This design was run with modified .lib files in place of the original ASAP7 PDK's. Gate delays, capacitances and power were changed (see the excerpt below), so these are not the results of the original ASAP7. The PDK's .lef, .gds and wire RC files are unchanged.

**src/rtl/button_press_pkg.sv**
```systemverilog
// Shared types and LFSR constants for the push-button waveform generator.
package button_press_pkg;

  typedef enum logic [1:0] {
    IDLE    = 2'd0,
    BOUNCE  = 2'd1,
    HOLD    = 2'd2,
    RELEASE = 2'd3
  } press_state_t;

  typedef enum logic {
    PRESS_SHORT = 1'b0,
    PRESS_LONG  = 1'b1
  } press_kind_t;

  // x^8+x^6+x^5+x^4+1, left-shifting Fibonacci form: feedback from bits 7,5,4,3
  localparam logic [7:0] LFSR_SEED = 8'hA5;
  localparam logic [7:0] LFSR_TAPS = 8'hB8;

  function automatic logic [7:0] lfsr_step(input logic [7:0] s);
    return {s[6:0], ^(s & LFSR_TAPS)};
  endfunction

endpackage

```
**src/rtl/bounce_lfsr.sv**
```systemverilog
// Deterministic contact-bounce source; bit_out is the level to present next cycle.
module bounce_lfsr
  import button_press_pkg::*;
(
  input  logic clk,
  input  logic rst,
  input  logic load,
  output logic bit_out
);

  logic [7:0] lfsr;
  logic [7:0] lfsr_nxt;

  assign lfsr_nxt = lfsr_step(lfsr);
  // On load the seed's own bit is shown first, then one step per cycle
  assign bit_out  = load ? LFSR_SEED[0] : lfsr_nxt[0];

  always_ff @(posedge clk) begin
    if (rst || load) lfsr <= LFSR_SEED;
    else             lfsr <= lfsr_nxt;
  end

endmodule

```
**src/rtl/button_press_gen.sv**
```systemverilog
// Turns short/long press commands into a timed push_button level.
// Optional bounce emulation: define BUTTON_PRESS_GEN_BOUNCE_EN.
module button_press_gen
  import button_press_pkg::*;
#(
  parameter int DEBOUNCE_P        = 300,
  parameter int SWITCH_MODE_MIN_T = 5000,
  parameter int SHORT_HOLD_T      = 1000,
  parameter int LONG_HOLD_T       = 6000,
  parameter int RELEASE_T         = 100,
  parameter int BOUNCE_LEN        = 16
) (
  input  logic clk,
  input  logic rst,
  input  logic cmd_valid,
  input  logic cmd_long,
  output logic cmd_ready,
  output logic push_button,
  output logic done
);

  localparam int MAX_A = (LONG_HOLD_T > RELEASE_T) ? LONG_HOLD_T : RELEASE_T;
  localparam int MAX_N = (MAX_A > BOUNCE_LEN) ? MAX_A : BOUNCE_LEN;
  localparam int CW    = $clog2(MAX_N + 1);

  localparam logic [CW-1:0] SHORT_C = CW'(SHORT_HOLD_T - 1);
  localparam logic [CW-1:0] LONG_C  = CW'(LONG_HOLD_T - 1);
  localparam logic [CW-1:0] REL_C   = CW'(RELEASE_T - 1);

  if (!(DEBOUNCE_P < SHORT_HOLD_T && SHORT_HOLD_T < SWITCH_MODE_MIN_T)) begin : g_bad_short
    $fatal(1, "SHORT_HOLD_T must lie strictly between DEBOUNCE_P and SWITCH_MODE_MIN_T");
  end
  if (!(LONG_HOLD_T > SWITCH_MODE_MIN_T)) begin : g_bad_long
    $fatal(1, "LONG_HOLD_T must exceed SWITCH_MODE_MIN_T");
  end
  if (RELEASE_T < 1) begin : g_bad_rel
    $fatal(1, "RELEASE_T must be at least 1");
  end

  press_state_t  state, nstate;
  logic [CW-1:0] cnt, cnt_nxt;
  logic          done_nxt, pb_nxt, accept;

  assign accept    = cmd_valid && (state == IDLE);
  assign cmd_ready = (state == IDLE) && !rst;

`ifdef BUTTON_PRESS_GEN_BOUNCE_EN
  press_kind_t kind, kind_nxt;
  logic        bounce_bit;

  bounce_lfsr u_lfsr (
    .clk     (clk),
    .rst     (rst),
    .load    (accept),
    .bit_out (bounce_bit)
  );

  always_ff @(posedge clk) begin
    if (rst) kind <= PRESS_SHORT;
    else     kind <= kind_nxt;
  end
`endif

  always_comb begin
    nstate   = state;
    cnt_nxt  = (cnt != '0) ? cnt - CW'(1) : cnt;
    done_nxt = 1'b0;
`ifdef BUTTON_PRESS_GEN_BOUNCE_EN
    kind_nxt = kind;
`endif
    case (state)
      IDLE: if (accept) begin
`ifdef BUTTON_PRESS_GEN_BOUNCE_EN
        kind_nxt = press_kind_t'(cmd_long);
        nstate   = BOUNCE;
        cnt_nxt  = CW'(BOUNCE_LEN - 1);
`else
        nstate   = HOLD;
        cnt_nxt  = cmd_long ? LONG_C : SHORT_C;
`endif
      end
`ifdef BUTTON_PRESS_GEN_BOUNCE_EN
      BOUNCE: if (cnt == '0) begin
        nstate  = HOLD;
        cnt_nxt = (kind == PRESS_LONG) ? LONG_C : SHORT_C;
      end
`endif
      HOLD: if (cnt == '0) begin
        nstate  = RELEASE;
        cnt_nxt = REL_C;
      end
      RELEASE: if (cnt == '0) begin
        nstate   = IDLE;
        done_nxt = 1'b1;
      end
      default: nstate = IDLE;
    endcase

    // Output is registered from the next state so it lines up with the state
    case (nstate)
      HOLD:    pb_nxt = 1'b1;
`ifdef BUTTON_PRESS_GEN_BOUNCE_EN
      BOUNCE:  pb_nxt = bounce_bit;
`endif
      default: pb_nxt = 1'b0;
    endcase
  end

  always_ff @(posedge clk) begin
    if (rst) begin
      state       <= IDLE;
      cnt         <= '0;
      push_button <= 1'b0;
      done        <= 1'b0;
    end else begin
      state       <= nstate;
      cnt         <= cnt_nxt;
      push_button <= pb_nxt;
      done        <= done_nxt;
    end
  end

endmodule

```
**config.mk**
```make
export PLATFORM = asap7
export DESIGN_NAME = button_press_gen
export DESIGN_NICKNAME = d
export VERILOG_FILES = /design/src/rtl/button_press_pkg.sv /design/src/rtl/bounce_lfsr.sv /design/src/rtl/button_press_gen.sv
export SDC_FILE = /design/constraint.sdc
export NUM_CORES = 1
export LEC_CHECK = 0
export BC_NLDM_LIB_FILES = /design/modified/asap7sc7p5t_AO_RVT_FF_nldm_211120.lib /design/modified/asap7sc7p5t_INVBUF_RVT_FF_nldm_220122.lib /design/modified/asap7sc7p5t_OA_RVT_FF_nldm_211120.lib /design/modified/asap7sc7p5t_SIMPLE_RVT_FF_nldm_211120.lib /design/modified/asap7sc7p5t_SEQ_RVT_FF_nldm_220123.lib
export BUFFER_PORTS_ARGS = -buffer_cell BUFx2_ASAP7_75t_R
export CORE_UTILIZATION = 57
export CORNER = BC
export DETAILED_ROUTE_END_ITERATION = 7
export GPL_TIMING_DRIVEN = 1
export HOLD_SLACK_MARGIN = 15.0
export PLACE_DENSITY = 0.75
export SLEW_MARGIN = 10
export SYNTH_ARGS = -nofsm -noshare
export SYNTH_HDL_FRONTEND = slang
export SYNTH_SLANG_ARGS = --single-unit
```
**constraint.sdc**
```tcl
# times in ps, capacitances in fF
create_clock -name clk -period 334 [get_ports clk]
set_input_delay 16.7 -clock clk [delete_from_list [all_inputs] [get_ports clk]]
set_output_delay 16.7 -clock clk [all_outputs]
set_load 2 [all_outputs]
```
**asap7_excerpts/config.mk**
```make
# Excerpt of asap7/config.mk
# The design's config.mk overrides what is set with ?=.
export DONT_USE_CELLS          = *x1p*_ASAP7* *xp*_ASAP7*
export DONT_USE_CELLS          += SDF* ICG*
export PLACE_DENSITY ?= 0.60
export MIN_ROUTING_LAYER       ?= M2
export MIN_CLK_ROUTING_LAYER   ?= M4
export MAX_ROUTING_LAYER       ?= M7
```
**asap7_excerpts/tech.lef**
```lef
# Excerpt of asap7/lef/asap7_tech_1x_201209.lef
LAYER M2
  TYPE ROUTING ;
  DIRECTION HORIZONTAL ;
  WIDTH 0.018 ;
  PITCH 0.045 0.036 ;
END M2
LAYER M3
  TYPE ROUTING ;
  DIRECTION VERTICAL ;
  PITCH 0.036 ;
  WIDTH 0.018 ;
END M3
LAYER M4
  TYPE ROUTING ;
  DIRECTION HORIZONTAL ;
  PITCH 0.048 ;
  WIDTH 0.024 ;
END M4
LAYER M5
  TYPE ROUTING ;
  DIRECTION VERTICAL ;
  PITCH 0.048 ;
  WIDTH 0.024 ;
END M5
LAYER M6
  TYPE ROUTING ;
  DIRECTION HORIZONTAL ;
  PITCH 0.064 ;
  WIDTH 0.032 ;
END M6
LAYER M7
  TYPE ROUTING ;
  DIRECTION VERTICAL ;
  PITCH 0.064 ;
  WIDTH 0.032 ;
  TYPE ROUTING ;
  DIRECTION VERTICAL ;
END M7
# Excerpt of asap7/lef/asap7sc7p5t_28_R_1x_220121a.lef
SITE asap7sc7p5t
  CLASS CORE ;
  SIZE 0.054 BY 0.270 ;
END asap7sc7p5t
```
**asap7_excerpts/setRC.tcl**
```tcl
# Excerpt of asap7/setRC.tcl
# Resistance in kohm and capacitance in fF, per um of wire. Final timing uses extracted values instead.
set_layer_rc -layer M2 -resistance 4.62311E-02 -capacitance 1.84542E-01
set_layer_rc -layer M3 -resistance 3.63251E-02 -capacitance 1.53955E-01
set_layer_rc -layer M4 -resistance 2.03083E-02 -capacitance 1.89434E-01
set_layer_rc -layer M5 -resistance 1.93005E-02 -capacitance 1.71593E-01
set_layer_rc -layer M6 -resistance 1.18619E-02 -capacitance 1.76146E-01
set_layer_rc -layer M7 -resistance 1.25311E-02 -capacitance 1.47030E-01
set_wire_rc -signal -resistance 3.23151E-02 -capacitance 1.73323E-01
set_wire_rc -clock -resistance 5.13971E-02 -capacitance 1.44549E-01
```
**asap7_excerpts/modified/cells.lib**
```liberty
/* modified .lib: these are not the original PDK's values */
/* Excerpt of the modified library that the flow read. It holds, for a selection of cell families,
   the type with the most total area after synthesis of run 1. Some cells of the worst setup path
   after synthesis of run 1 are included. Some of that path's arcs have their delay table, with only
   the index points near the path's slews and loads. Further tables are examples, with their first
   few index points only. All files have the units and conditions of the first. Everything else is
   left out. */
/* /design/modified/asap7sc7p5t_AO_RVT_FF_nldm_211120.lib (modified) */
library (asap7sc7p5t_AO_RVT_FF_nldm_211120) {
  delay_model : table_lookup;
  capacitive_load_unit (1,ff);
  leakage_power_unit : "1pW";
  time_unit : "1ps";
  voltage_unit : "1V";
  nom_voltage : 0.77;
  lu_table_template (delay_template_7x7_x1) {
    variable_1 : input_net_transition;
    variable_2 : total_output_net_capacitance;
  }
  power_lut_template (power_template_7x7_x1) {
    variable_1 : input_transition_time;
    variable_2 : total_output_net_capacitance;
  }
  cell (AOI21x1_ASAP7_75t_R) {
    area : 0.11664;
    leakage_power () {
      value : 88.8719;
    }
    pin (Y) {
      direction : output;
      function : "(!A1 * !B) + (!A2 * !B)";
      max_capacitance : 23.04;
      timing () {
        related_pin : "A1";
        timing_sense : negative_unate;
        timing_type : combinational;
        cell_rise (delay_template_7x7_x1) {
          index_1 ("5, 10, 20");
          index_2 ("0.36, 0.72");
          values ( \
            "7.93763, 9.31581", \
            "9.18811, 10.7202", \
            "10.899, 12.6631" \
          );
        }
      }
      internal_power () {
        related_pin : "B";
        when : "(!A1 * !A2)";
        rise_power (power_template_7x7_x1) {
          index_1 ("5, 10, 20");
          index_2 ("0.36, 0.72, 1.44");
          values ( \
            "0.172144, 0.174678, 0.177313", \
            "0.169247, 0.170653, 0.173134", \
            "0.171497, 0.172, 0.172902" \
          );
        }
      }
    }
    pin (A1) {
      direction : input;
      capacitance : 1.40096;
      rise_capacitance : 1.38231;
      fall_capacitance : 1.40096;
    }
    pin (A2) {
      direction : input;
      capacitance : 1.23144;
      rise_capacitance : 1.23039;
      fall_capacitance : 1.23144;
    }
    pin (B) {
      direction : input;
      capacitance : 1.40303;
      rise_capacitance : 1.40303;
      fall_capacitance : 1.40022;
    }
  }
}
/* /design/modified/asap7sc7p5t_INVBUF_RVT_FF_nldm_220122.lib (modified) */
library (asap7sc7p5t_INVBUF_RVT_FF_nldm_211120) {
  lu_table_template (delay_template_7x7_x1) {
    variable_1 : input_net_transition;
    variable_2 : total_output_net_capacitance;
  }
  cell (BUFx2_ASAP7_75t_R) {
    area : 0.0729;
    leakage_power () {
      value : 184.395;
    }
    pin (Y) {
      direction : output;
      function : "A";
      max_capacitance : 92.16;
      timing () {
        related_pin : "A";
        timing_sense : positive_unate;
        timing_type : combinational;
        cell_rise (delay_template_7x7_x1) {
          index_1 ("5, 10, 20");
          index_2 ("1.44, 2.88, 5.76");
          values ( \
            "14.2446, 16.8118, 21.3641", \
            "15.9563, 18.5169, 23.0719", \
            "18.9895, 21.5342, 26.0777" \
          );
        }
      }
    }
    pin (A) {
      direction : input;
      capacitance : 0.530879;
      rise_capacitance : 0.530879;
      fall_capacitance : 0.53057;
    }
  }
  cell (INVx1_ASAP7_75t_R) {
    area : 0.04374;
    leakage_power () {
      value : 54.4691;
    }
    pin (Y) {
      direction : output;
      function : "!A";
      max_capacitance : 46.08;
      timing () {
        related_pin : "A";
        timing_sense : negative_unate;
        timing_type : combinational;
        cell_fall (delay_template_7x7_x1) {
          index_1 ("20, 40");
          index_2 ("1.44, 2.88");
          values ( \
            "15.1387, 21.3948", \
            "19.3949, 27.8545" \
          );
        }
      }
    }
    pin (A) {
      direction : input;
      capacitance : 0.847808;
      rise_capacitance : 0.847761;
      fall_capacitance : 0.847808;
    }
  }
}
/* /design/modified/asap7sc7p5t_OA_RVT_FF_nldm_211120.lib (modified) */
library (asap7sc7p5t_OA_RVT_FF_nldm_211120) {
  lu_table_template (delay_template_7x7_x1) {
    variable_1 : input_net_transition;
    variable_2 : total_output_net_capacitance;
  }
  power_lut_template (power_template_7x7_x1) {
    variable_1 : input_transition_time;
    variable_2 : total_output_net_capacitance;
  }
  cell (OA21x2_ASAP7_75t_R) {
    area : 0.10206;
    leakage_power () {
      value : 113.657;
    }
    pin (Y) {
      direction : output;
      function : "(A1 * B) + (A2 * B)";
      max_capacitance : 92.16;
      timing () {
        related_pin : "A2";
        timing_sense : positive_unate;
        timing_type : combinational;
        cell_rise (delay_template_7x7_x1) {
          index_1 ("10, 20");
          index_2 ("1.44, 2.88");
          values ( \
            "15.0993, 17.4098", \
            "17.5801, 19.8846" \
          );
        }
      }
      internal_power () {
        related_pin : "B";
        when : "(!A1 * A2)";
        rise_power (power_template_7x7_x1) {
          index_1 ("5, 10");
          index_2 ("1.44, 2.88, 5.76");
          values ( \
            "0.145926, 0.152679, 0.160204", \
            "0.141961, 0.148266, 0.156191" \
          );
        }
      }
    }
    pin (A1) {
      direction : input;
      capacitance : 0.612173;
      rise_capacitance : 0.604019;
      fall_capacitance : 0.612173;
    }
    pin (A2) {
      direction : input;
      capacitance : 0.642005;
      rise_capacitance : 0.642005;
      fall_capacitance : 0.641937;
    }
    pin (B) {
      direction : input;
      capacitance : 0.629958;
      rise_capacitance : 0.629958;
      fall_capacitance : 0.622959;
    }
  }
}
/* /design/modified/asap7sc7p5t_SIMPLE_RVT_FF_nldm_211120.lib (modified) */
library (asap7sc7p5t_SIMPLE_RVT_FF_nldm_250407) {
  lu_table_template (delay_template_7x7) {
    variable_1 : input_net_transition;
    variable_2 : total_output_net_capacitance;
  }
  cell (AND3x1_ASAP7_75t_R) {
    area : 0.08748;
    cell_leakage_power : 99.3027;
    leakage_power () {
      value : 99.3027;
    }
    pin (Y) {
      direction : output;
      function : "(A * B * C)";
      max_capacitance : 46.08;
    }
    pin (A) {
      direction : input;
      capacitance : 0.614123;
      rise_capacitance : 0.613277;
      fall_capacitance : 0.614123;
    }
    pin (B) {
      direction : input;
      capacitance : 0.5757;
      rise_capacitance : 0.5757;
      fall_capacitance : 0.565199;
    }
    pin (C) {
      direction : input;
      capacitance : 0.606692;
      rise_capacitance : 0.606692;
      fall_capacitance : 0.595469;
    }
  }
  cell (AND5x1_ASAP7_75t_R) {
    area : 0.11664;
    pin (Y) {
      direction : output;
      function : "(A * B * C * D * E)";
      max_capacitance : 368.64;
      timing () {
        related_pin : "A";
        timing_sense : positive_unate;
        timing_type : combinational;
        cell_rise (delay_template_7x7) {
          index_1 ("40, 80");
          index_2 ("5.76, 11.52");
          values ( \
            "61.0874, 82.0321", \
            "68.2637, 89.6117" \
          );
        }
      }
    }
    pin (A) {
      direction : input;
      capacitance : 0.531834;
      rise_capacitance : 0.530079;
      fall_capacitance : 0.531834;
    }
    pin (B) {
      direction : input;
      capacitance : 0.489777;
      rise_capacitance : 0.489777;
      fall_capacitance : 0.480254;
    }
    pin (C) {
      direction : input;
      capacitance : 0.488448;
      rise_capacitance : 0.488448;
      fall_capacitance : 0.478076;
    }
    pin (D) {
      direction : input;
      capacitance : 0.488146;
      rise_capacitance : 0.488146;
      fall_capacitance : 0.477205;
    }
    pin (E) {
      direction : input;
      capacitance : 0.526781;
      rise_capacitance : 0.526781;
      fall_capacitance : 0.515023;
    }
  }
  cell (NAND2x1_ASAP7_75t_R) {
    area : 0.08748;
    cell_leakage_power : 89.0878;
    leakage_power () {
      value : 89.0878;
    }
    pin (Y) {
      direction : output;
      function : "(!A) + (!B)";
      max_capacitance : 46.08;
      timing () {
        related_pin : "A";
        timing_sense : negative_unate;
        timing_type : combinational;
        cell_rise (delay_template_7x7) {
          index_1 ("20, 40");
          index_2 ("0.72, 1.44, 2.88");
          values ( \
            "17.9497, 21.4487, 27.3954", \
            "24.079, 28.576, 36.3244" \
          );
        }
      }
    }
    pin (A) {
      direction : input;
      capacitance : 1.28399;
      rise_capacitance : 1.28399;
      fall_capacitance : 1.24392;
    }
    pin (B) {
      direction : input;
      capacitance : 1.28585;
      rise_capacitance : 1.28394;
      fall_capacitance : 1.28585;
    }
  }
  cell (NOR2x1_ASAP7_75t_R) {
    area : 0.08748;
    cell_leakage_power : 67.8919;
    leakage_power () {
      value : 67.8919;
    }
    pin (Y) {
      direction : output;
      function : "(!A * !B)";
      max_capacitance : 46.08;
      timing () {
        related_pin : "A";
        timing_sense : negative_unate;
        timing_type : combinational;
        cell_rise (delay_template_7x7) {
          index_1 ("5, 10");
          index_2 ("0.72, 1.44, 2.88");
          values ( \
            "5.83477, 7.45926, 10.6366", \
            "6.88282, 8.55916, 11.7524" \
          );
        }
      }
    }
    pin (A) {
      direction : input;
      capacitance : 1.35091;
      rise_capacitance : 1.30541;
      fall_capacitance : 1.35091;
    }
    pin (B) {
      direction : input;
      capacitance : 1.3692;
      rise_capacitance : 1.3692;
      fall_capacitance : 1.36677;
    }
  }
  cell (OR3x1_ASAP7_75t_R) {
    area : 0.08748;
    cell_leakage_power : 83.7277;
    leakage_power () {
      value : 83.7277;
    }
    pin (Y) {
      direction : output;
      function : "(A) + (B) + (C)";
      max_capacitance : 46.08;
      timing () {
        related_pin : "A";
        timing_sense : positive_unate;
        timing_type : combinational;
        cell_rise (delay_template_7x7) {
          index_1 ("5, 10");
          index_2 ("0.72, 1.44, 2.88");
          values ( \
            "11.1838, 13.514, 17.8817", \
            "12.7593, 15.0924, 19.4685" \
          );
        }
      }
    }
    pin (A) {
      direction : input;
      capacitance : 0.575252;
      rise_capacitance : 0.575252;
      fall_capacitance : 0.574171;
    }
    pin (B) {
      direction : input;
      capacitance : 0.539605;
      rise_capacitance : 0.529285;
      fall_capacitance : 0.539605;
    }
    pin (C) {
      direction : input;
      capacitance : 0.568716;
      rise_capacitance : 0.557183;
      fall_capacitance : 0.568716;
    }
  }
  cell (XNOR2x1_ASAP7_75t_R) {
    area : 0.17496;
    cell_leakage_power : 203.503;
    leakage_power () {
      value : 203.503;
    }
    pin (Y) {
      direction : output;
      function : "(A * B) + (!A * !B)";
      max_capacitance : 46.08;
    }
    pin (A) {
      direction : input;
      capacitance : 2.01746;
      rise_capacitance : 1.9639;
      fall_capacitance : 2.01746;
    }
    pin (B) {
      direction : input;
      capacitance : 2.03909;
      rise_capacitance : 2.02194;
      fall_capacitance : 2.03909;
    }
  }
  cell (XOR2x2_ASAP7_75t_R) {
    area : 0.16038;
    pin (Y) {
      direction : output;
      function : "(A * !B) + (!A * B)";
      max_capacitance : 92.16;
      timing () {
        related_pin : "B";
        timing_sense : non_unate;
        timing_type : combinational;
        cell_rise (delay_template_7x7) {
          index_1 ("20, 40");
          index_2 ("1.44, 2.88, 5.76");
          values ( \
            "43.6625, 47.7026, 54.5885", \
            "50.4829, 54.5049, 61.3819" \
          );
        }
      }
    }
    pin (A) {
      direction : input;
      capacitance : 1.19499;
      rise_capacitance : 1.10246;
      fall_capacitance : 1.19499;
    }
    pin (B) {
      direction : input;
      capacitance : 1.29809;
      rise_capacitance : 1.29809;
      fall_capacitance : 1.29024;
    }
  }
}
/* /design/modified/asap7sc7p5t_SEQ_RVT_FF_nldm_220123.lib (modified) */
library (asap7sc7p5t_SEQ_RVT_FF_nldm_220123) {
  lu_table_template (delay_template_7x7) {
    variable_1 : input_net_transition;
    variable_2 : total_output_net_capacitance;
  }
  power_lut_template (passive_power_template_7x1) {
    variable_1 : input_transition_time;
  }
  cell (DFFHQNx1_ASAP7_75t_R) {
    area : 0.2916;
    leakage_power () {
      value : 263.721;
    }
    pin (QN) {
      direction : output;
      function : "IQN";
      max_capacitance : 46.08;
      timing () {
        related_pin : "CLK";
        timing_sense : non_unate;
        timing_type : rising_edge;
        cell_rise (delay_template_7x7) {
          index_1 ("5, 10");
          index_2 ("2.88, 5.76, 11.52");
          values ( \
            "60.3967, 73.3423, 96.0031", \
            "62.5825, 75.5572, 98.2366" \
          );
        }
      }
    }
    pin (CLK) {
      direction : input;
      capacitance : 0.52723;
      rise_capacitance : 0.522623;
      fall_capacitance : 0.52723;
      internal_power () {
        when : "(!D * !QN)";
        fall_power (passive_power_template_7x1) {
          index_1 ("5, 10, 20");
          values ( \
            "0.364969, 0.362023, 0.359401" \
          );
        }
      }
    }
    pin (D) {
      direction : input;
      capacitance : 0.627563;
      rise_capacitance : 0.627563;
      fall_capacitance : 0.625449;
    }
    ff (IQN,IQNN) {
      clocked_on : "CLK";
      next_state : "!D";
    }
  }
}
```
Results with the modified .lib:
# --- The excerpt's cells in the synthesized netlist of run 1 ---
synth_cells_by_type:
  columns: ["cell_type", "count", "total_area_um2"]
  rows:
  - ["DFFHQNx1", 17, 4.957]
  - ["OA21x2", 7, 0.714]
  - ["AOI21x1", 6, 0.700]
  - ["AND3x1", 6, 0.525]
  - ["NAND2x1", 6, 0.525]
  - ["NOR2x1", 6, 0.525]
  - ["INVx1", 10, 0.437]
  - ["XNOR2x1", 2, 0.350]
  - ["XOR2x2", 2, 0.321]
  - ["AND5x1", 2, 0.233]
  - ["BUFx2", 3, 0.219]
  - ["OR3x1", 2, 0.175]
  - ["other types (15)", 26, 2.829]
  - ["total", 95, 12.510]

# --- Cell delays on the worst setup path before layout of run 1 ---
# No wires, ideal clock.
synth_path_start:
  path_type: "reg2reg"
  launch_clk_at_ps: 0.0
synth_path_arcs:
  columns: ["cell_type", "pins", "edge_in_out", "in_slew_ps", "load_fF", "arc_delay_ps", "t_out_ps"]
  rows:
  - ["DFFHQNx1", "CLK to QN", "rise to rise", 0.0, 4.01, 63.3, 63.3]
  - ["AND5x1", "A to Y", "rise to rise", 45.7, 2.75, 51.1, 114.4]
  - ["INVx1", "A to Y", "rise to fall", 32.0, 2.42, 22.9, 137.2]
  - ["NAND2x1", "A to Y", "fall to rise", 28.3, 2.66, 30.1, 167.4]
  - ["XOR2x2", "B to Y", "rise to rise", 36.5, 0.64, 47.1, 214.4]
  - ["OA21x2", "A2 to Y", "rise to rise", 11.1, 0.63, 14.1, 228.5]
synth_path_end:
  arrival_time_ps: 228.5
  required_ps: 312.6
  setup_slack_ps: 84.1

Results with the modified .lib:
==> results of run 1 <==
through the flow:
stage	total power [mW]	setup WS [ps]	area [µm²]	util, %
2_1_floorplan	0.0962	84.1	12.5	-
3_3_place_gp	0.0984	71.9	13.5	63.3
3_5_place_dp	0.0993	70.0	13.5	63.3
4_1_cts	0.137	73.3	14.2	66.6
5_1_grt	0.142	65.7	14.2	66.6
6_report	0.137	73.3	14.2	66.6
cells by family (layout without fill, tap and decap cells):
kind of cell / count (synthesis) / count (layout) / share of synthesized area (%)
xor+xnor: 5 / 5 / 6.64
compound gates: 26 / 26 / 21.9
flops: 17 / 17 / 39.6
buf+inv: 15 / 26 / 7.11
simple gates: 32 / 32 / 24.7
synthesized netlist by cell type, types with 2 or more instances:
master / n / share of area [%]
OAI21x1: 2 / 1.9
BUFx2: 3 / 1.7
NOR2x1: 6 / 4.2
OA21x2: 7 / 5.7
AND3x1: 6 / 4.2
AND5x1: 2 / 1.9
DFFHQNx1: 17 / 40
XOR2x2: 2 / 2.6
AND2x2: 2 / 1.4
OR3x1: 2 / 1.4
AND4x2: 2 / 1.9
NAND2x1: 6 / 4.2
AOI21x1: 6 / 5.6
OA211x2: 3 / 2.8
AO21x1: 7 / 4.9
XNOR2x1: 2 / 2.8
INVx1: 10 / 3.5
registers in the layout, summed over array words and instances (netlist names):
signal	cells
cnt	13
push_button	1
done	1
state	2
layer usage:
layer / vias up / part of all wire, % / GRT usage, %
M2: 432 / 41 / 12.5
M6: 0 / 0 / 0
M1: 342 / - / -
M5: 0 / 1.6 / 1.79
M7: - / 0 / 0
M3: 29 / 52 / 12.5
M4: 10 / 5.2 / 2.04
worst max-delay path: cells and delay by family (launching register included):
family           cells  cell delay (ps)
XOR/XNOR             1               25
flip-flops           1               76
AO/OA/AOI/OAI        1               30
AND/OR/NAND/NOR      3              118
cell type report:
class	count	area, µm²	share of cell area [%]
inverter	10	0.437	3.08
tap	34	0.991	6.98
sequential	17	4.96	34.9
timing repair buffer	12	0.875	6.16
multi-input combinational	63	6.66	46.9
clock buffer	3	0.219	1.54
clock inverter	1	0.0583	0.411
report_power, final:
part / internal, mW / leakage (nW) / total, mW / switching [mW]
clock: 0.0111 / 0.331 / 0.0372 / 0.0261
combinational: 0.0209 / 7.41 / 0.0468 / 0.0259
sequential: 0.0433 / 4.77 / 0.0525 / 0.00925
path summary, 6_finish.rpt:
check	from	to	slack, ps	cells past startpoint
min reg2reg	cnt[12]	cnt[12]	63	2
max	cnt[0]	cnt[10]	73	5
max reg2reg	cnt[0]	cnt[10]	73	5
min	cmd_long	cnt[12]	19	4
repair_timing:
item	in CTS	in global routing
hold buffers	6	0
setup endpoints to repair	0	0
resized for setup	0	0
endpoints found under the hold margin	10	0
==> metrics, run 1 <==
crit-path cells AND4x1 > AND2x4 > AND3x2 > XNOR2x1 > AO32x2; commonest non-fill, non-tap cells in the layout DFFHQNx1, BUFx2, INVx1, AO21x1, OA21x2; Hold Path Class in2reg; M3 wire length around 100 µm; Max VDD drop 3230 µV; Vias per Instance 5.81; DR pass1 iterations 2; Ys Warns 1; Crit path required time between 300 and 400 ps; setup tns final 0 ps; number of synthesized register bits 17; kind of critical path reg2reg; minimum clock period roughly 260 ps; Via Count 813; RSZ-0062 raised after global routing no; Worst path max stage delay 76 ps; Setup Viol. Count Final 0; Avg Cell Area, Syn 0.132 µm²; max-cap viol count 0; Slew @ Worst Pin approximately 110 ps; Port Buffers 6; share of layout cells above drive strength 1 34.9%; ant diodes 0; first-pass GRT wire length 330 µm; clk sinks 17; I/O pin count 7; commonest register cell after synthesis DFFHQNx1; fillcell total 108; synth-to-layout area growth 13.5%; CP Capture Type flip-flop; Leak Pwr 12.5 nW; max-slew violations 0; DP HPWL 138 µm; Die Y 6.68 µm; setup bufs post-CTS 0; Final Net Count 111; Rel. slew slack 66.7%; register area share after synthesis 39.6%; mapped cell area 12.5 µm²; Arrival @ worst endpoint 287 ps; starting density of the core 58.7%; row count 17; Clock Path Buffers 2; fmax between 3 and 4 GHz; routed wl M4 10 µm; Final GP Congestion between 0.4 and 0.5; Inserted Clock Buffers 3; Avg WL per Cell between 1 and 1.5 µm; FFs w/ async S/R, synth 0%; final setup skew 3.06 ps; Die Wd 6.68 µm; vias in the first global route 794; non-filler cells, final 140; global route overflow 0; CTS H-tree depth 1; startpoint types flip-flop; crit path max fanout 6; placeable core area 21.3 µm²; clock slew at reported path FFs 26 ps; DRT antenna net count 0; CTS tree built; most common cell after layout, fill and taps aside DFFHQNx1; GRT Util Overall roughly 5.9%; cell count after synthesis 95; Hold Vio Cnt, Final 0; P per Cell Area 9620 nW/µm²; largest net degree at the start of global routing 11; fraction of the cycle the final worst path needs roughly 78%; status complete, no violations; total die area 44.7 µm²; Routed WL roughly 190 µm; M2 Routed Length 78 µm; Root Driver BUFx2; worst hold slack roughly 19 ps; Cells after DPL 130; Synth cell types 27; DRC 0; Clock Latency Late Sink roughly 37 ps; Crit-path slowest cell DFFHQNx1; initial DRC count 4; Post-Syn Nets 99
No activity file was read; power rests on OpenSTA's default activity.
==> run 2: changes to the inputs <==
ABC_AREA = 1   (was default)
PLACE_DENSITY = 0.74   (was 0.75)
clock period = 242 ps   (was 334 ps; I/O delays follow)
Results with the modified .lib:
==> metrics, run 2 <==
crit-path cells NAND2x2 > NOR2x2 > NAND2x2 > NOR2x2 > NOR2x1 > AOI21x1 > NOR2x1 > BUFx2; total power around 270 µW; Crit-path slowest cell DFFHQNx2; Port Buffers 6; setup tns final 0 ps; GRT Util Overall 6.40%; first-pass GRT wire length 400 µm; M3 wire length 107 µm; Hold Path Class in2reg; area share of the largest cell type after synthesis 33.9%; Synth cell types 21; max-slew violations 0; Setup Viol. Count Final 0; startpoint types flip-flop; largest register by flop count cnt; final setup skew 3.29 ps; most numerous cell in the Yosys netlist NOR2x1; Root Driver BUFx2; Vias per Instance 5.47; vias in the first global route 943; mapped cell area roughly 15 µm²; Avg WL per Cell 1.29 µm; ranking of synthesized cells by area DFFHQNx1, NOR2x1, OAI21x1; Layout Cell Area excl Fill ~17 µm²; number of synthesized register bits 17; DRC 0; CP Capture Type flip-flop; Cells after DPL 169; Routed WL 229 µm; clk sinks 17; most common cell after layout, fill and taps aside NOR2x1; status complete, no violations; P per Cell Area 15500 nW/µm²; synth-to-layout area growth 16.5%; row count 18; Crit path required time 269 ps; max FFs per register 13; area leader, netlist DFFHQNx1; DR pass1 iterations 2; initial DRC count 16; Inserted Clock Buffers 3; non-filler cells, final 178; Slew @ Worst Pin 92.3 ps; PostCTS Resize Cnt 0; commonest non-fill, non-tap cells in the layout NOR2x1, INVx1, DFFHQNx1, BUFx2, NAND2x1; RSZ-0062 raised after global routing no; DP HPWL 183 µm; Post-Syn Nets 126; Post-DP Area around 16 µm²; cell count after synthesis 122; total die area roughly 50 µm²; CTS tree built; crit path max fanout 8; largest net degree at the start of global routing 10; routed wl M4 22 µm; Ys Warns 1; minimum clock period 232 ps; Via Count 973; Worst path max stage delay 78 ps; clock slew at reported path FFs between 20 and 30 ps; Die Wd 7.07 µm; CP Buf/Inv Count 1; Clock Path Buffers 2; commonest register cell after synthesis DFFHQNx1; kind of critical path reg2reg; Top Registers cnt (13), state (2); placeable core area 24.4 µm²; max-cap viol count 0; Rel. slew slack 71.2%; Avg Cell Area, Syn roughly 0.12 µm²; FFs w/ async S/R, synth 0%; Max VDD drop between 5000 and 6000 µV; Final Net Count 147; register area share after synthesis 33.9%; ant diodes 0; fraction of the cycle the final worst path needs 95.8%; share of layout cells above drive strength 1 31.0%; CTS H-tree depth 1; Clock Latency Late Sink 37 ps; Arrival @ worst endpoint 259 ps; CP top delay family simple AND/OR/NAND/NOR gates; Leak Pwr ~16 nW; M2 Routed Length 93 µm; fmax 4.31 GHz; Die Y slightly above 7 µm; Hold Vio Cnt, Final 0; top cells by count, synth NOR2x1, INVx1, DFFHQNx1, NAND2x1; Final GP Congestion around 0.49; global route overflow 0; DRT antenna net count 0; starting density of the core 59.9%; I/O pin count 7
-- run 2: cell types whose count changed after synthesis, moves of 3 or more --
| cell | previous run | this run |
|---|---|---|
| NOR2x1 | 6 | 21 |
| INVx1 | 10 | 20 |
| OAI21x1 | 2 | 9 |
| NAND2x1 | 6 | 11 |
| AO21x1 | 7 | 3 |
| BUFx2 | 3 | 0 |
-- run 2: power breakdown --
part	switching (mW)	internal, mW	total, mW
clock	0.0332	0.0188	0.0520
combinational	0.0894	0.0444	0.134
sequential	0.0154	0.0638	0.0792
-- run 2: cell type report --
type	instances	area, µm²
fillers	129	7.36
well taps	36	1.05
clock buffers	4	0.292
repair buffers	19	1.50
flip-flops and latches	17	4.97
multi-input cells	80	8.19
inverters	22	1.04
-- run 2: cells by family (layout without fill, tap and decap cells) --
family | count (synthesis) | after routing | synth area share [%]
AND/OR/NAND/NOR | 48 | 48 | 31.5
AO/OA/AOI/OAI | 31 | 31 | 23.4
buffers and inverters | 25 | 45 | 10.1
flip-flops | 17 | 17 | 33.9
XOR/XNOR | 1 | 1 | 1.10
-- run 2: worst paths after layout --
path,from,to,slack (ps),cells past startpoint
worst max-delay path,cnt[0],cnt[3],10,8
worst min-delay path,cmd_long,cnt[7],19,6
worst max register to register,cnt[0],cnt[3],10,8
worst min register to register,cnt[7],cnt[7],67,2
-- run 2: what timing repair did --
item                      CTS  global route
hold buffers                5             0
setup buffers               0             0
hold endpoints to repair   10             0
-- run 2: worst min-delay path, stage by stage --
cell and delay (ps):
BUFx2 11, BUFx2 13, INVx1 9, NOR2x1 11
NOR2x1 7, OA21x2 11
-- run 2: metrics by stage --
step	util [%]	hold WS (ps)	setup WS [ps]
final	69.8	18.7	10.1
after global routing	69.8	18.1	3.95
after CTS	69.8	17.9	12.8
after detailed placement	67.1	37.6	14.8
after global placement	67.1	37.6	18.6
after floorplan	-	21.1	0.695
-- run 2: metal layers --
layer | track usage [%] | part of all wire [%] | vias up
M7 | 0 | 0 | -
M6 | 0 | 0 | 0
M5 | 2.82 | 2.6 | 0
M4 | 2.00 | 9.6 | 6
M3 | 11.7 | 47 | 49
M2 | 15.0 | 41 | 494
M1 | - | - | 424
==> run 3: changes to the inputs <==
ABC_AREA = default   (was 1)
PLACE_DENSITY = 0.75   (was 0.74)
Results with the modified .lib:
==> metrics, run 3 (synthesis gave the netlist of run 1 again) <==
minimum clock period 235 ps; end-of-flow core utilization roughly three quarters; Max VDD drop 4200 µV; DP HPWL 150 µm; crit path max fanout 6; routed wl M4 15 µm; Hold Vio Cnt, Final 0; Storage cell area 4.96 µm²; fillcell total 104; GRT Util Overall under 10%; DR pass1 iterations 2; largest register by flop count cnt; Slew @ Worst Pin 61.9 ps; multi-input logic area ~7.0 µm²; Die Wd 6.68 µm; row count 17; initial DRC count 2; fmax between 4 and 5 GHz; global route overflow 0; Rel. slew slack 80.6%; startpoint types flip-flop; I/O pin count 7; DRT antenna net count 0; max-slew violations 0; placeable core area 21.3 µm²; Crit path required time 268 ps; largest net degree at the start of global routing 10; status complete, no violations; CTS tree built; Post-DP Area 14.9 µm²; CP Capture Type flip-flop; Avg WL per Cell around 1.3 µm; starting density of the core 58.7%; max FFs per register 13; synth-to-layout area growth 27.2%; M2 Routed Length around 80 µm; clk sinks 17; Vias per Instance about 5.8; Clock Path Buffers 2; kind of critical path reg2reg; Setup crit start cnt[1]; Clock Latency Late Sink 37 ps; Crit Reg-Reg Startpoint cnt[1]; clock slew at reported path FFs 24 ps; total die area 44.7 µm²; Inserted Clock Buffers 3; Routed WL approximately 200 µm; DRC 0; Arrival @ worst endpoint between 200 and 300 ps; P per Cell Area between 10000 and 15000 nW/µm²; Hold Startpoint cmd_long; final setup skew 2.91 ps; Leak Pwr 16.1 nW; Layout Cell Area excl Fill 15.9 µm²; share of layout cells above drive strength 1 45.1%; Root Driver BUFx2; CTS H-tree depth 1; fraction of the cycle the final worst path needs 97.1%; most common cell after layout, fill and taps aside DFFHQNx1; RSZ-0062 raised after global routing no; Via Count 912; Setup Viol. Count Final 0; M3 wire length 100 µm; max-cap viol count 0; Hold Path Class in2reg; Final GP Congestion 0.511; commonest non-fill, non-tap cells in the layout DFFHQNx1, BUFx2, BUFx3, INVx1; Top Registers cnt (13), state (2); vias in the first global route 883; Final Net Count 127; Port Buffers 6; first-pass GRT wire length 353 µm; ant diodes 0; Die Y between 6 and 7 µm; total power 205 µW; worst hold slack between 15 and 20 ps
-- run 3: cell types whose count changed in the layout (fill, tap and decap cells not counted), sizes merged, moves of 3 or more --
| cell | previous run | this run |
|---|---|---|
| NOR2 | 23 | 6 |
| INV | 22 | 10 |
| BUF | 23 | 32 |
| NAND2 | 13 | 6 |
| OAI21 | 9 | 2 |
| AO21 | 3 | 7 |
| AND4 | 0 | 3 |
-- run 3: critical path, cell delays in order, from the launching register on --
cell,delay (ps)
DFFHQNx1,67
AND4x2,48
AND2x4,27
AND3x4,29
XNOR2x1,24
AO32x2,29
-- run 3: cell type report --
cell class / count / share of cell area (%)
timing repair buffer: 28 / 14.3
inverter: 10 / 2.75
multi-input combinational: 63 / 43.7
sequential: 17 / 31.2
tap: 34 / 6.23
clock buffer: 4 / 1.83
-- run 3: what timing repair did --
action / 4_1_cts / 5_1_grt
resized for setup: 1 / 0
pin swaps: 1 / 1
hold endpoints to repair: 10 / 0
setup buffers: 0 / 3
endpoints found under the setup margin: 4 / 2
cloned: 0 / 0
hold buffers: 6 / 0
-- run 3: through the flow --
step	setup TNS, ps	instances	setup WS, ps
floorplan	-1.80	95	-1.80
global placement	-16.8	143	-6.20
detailed placement	-30.5	143	-8.51
CTS	0	153	1.39
global route	0	156	2.67
finish	0	156	7.10
-- run 3: worst paths after layout --
| check | endpoint | slack [ps] | depth (start not counted) |
|---|---|---|---|
| worst min-delay path | cnt[12] | 18 | 4 |
| worst max-delay path | cnt[10] | 7 | 5 |
| worst min register to register | done | 64 | 2 |
| worst max register to register | cnt[10] | 7 | 5 |
-- run 3: report_power, final --
group | switching (mW) | total [mW] | leakage, nW | internal (mW)
Clock | 0.0336 | 0.0523 | 0.369 | 0.0188
Combinational | 0.0454 | 0.0855 | 11.0 | 0.0401
Sequential | 0.00702 | 0.0667 | 4.77 | 0.0597
Total | 0.0859 | 0.205 | 16.1 | 0.119
-- run 3: metal layers --
| metal | global-route usage [%] | vias up | share of wire [%] |
|---|---|---|---|
| M2 | 14.1 | 491 | 40 |
| M3 | 12.6 | 38 | 49 |
| M1 | - | 375 | - |
| M7 | 0 | - | 0 |
| M5 | 2.49 | 0 | 3.0 |
| M6 | 0 | 0 | 0 |
| M4 | 1.65 | 8 | 7.4 |
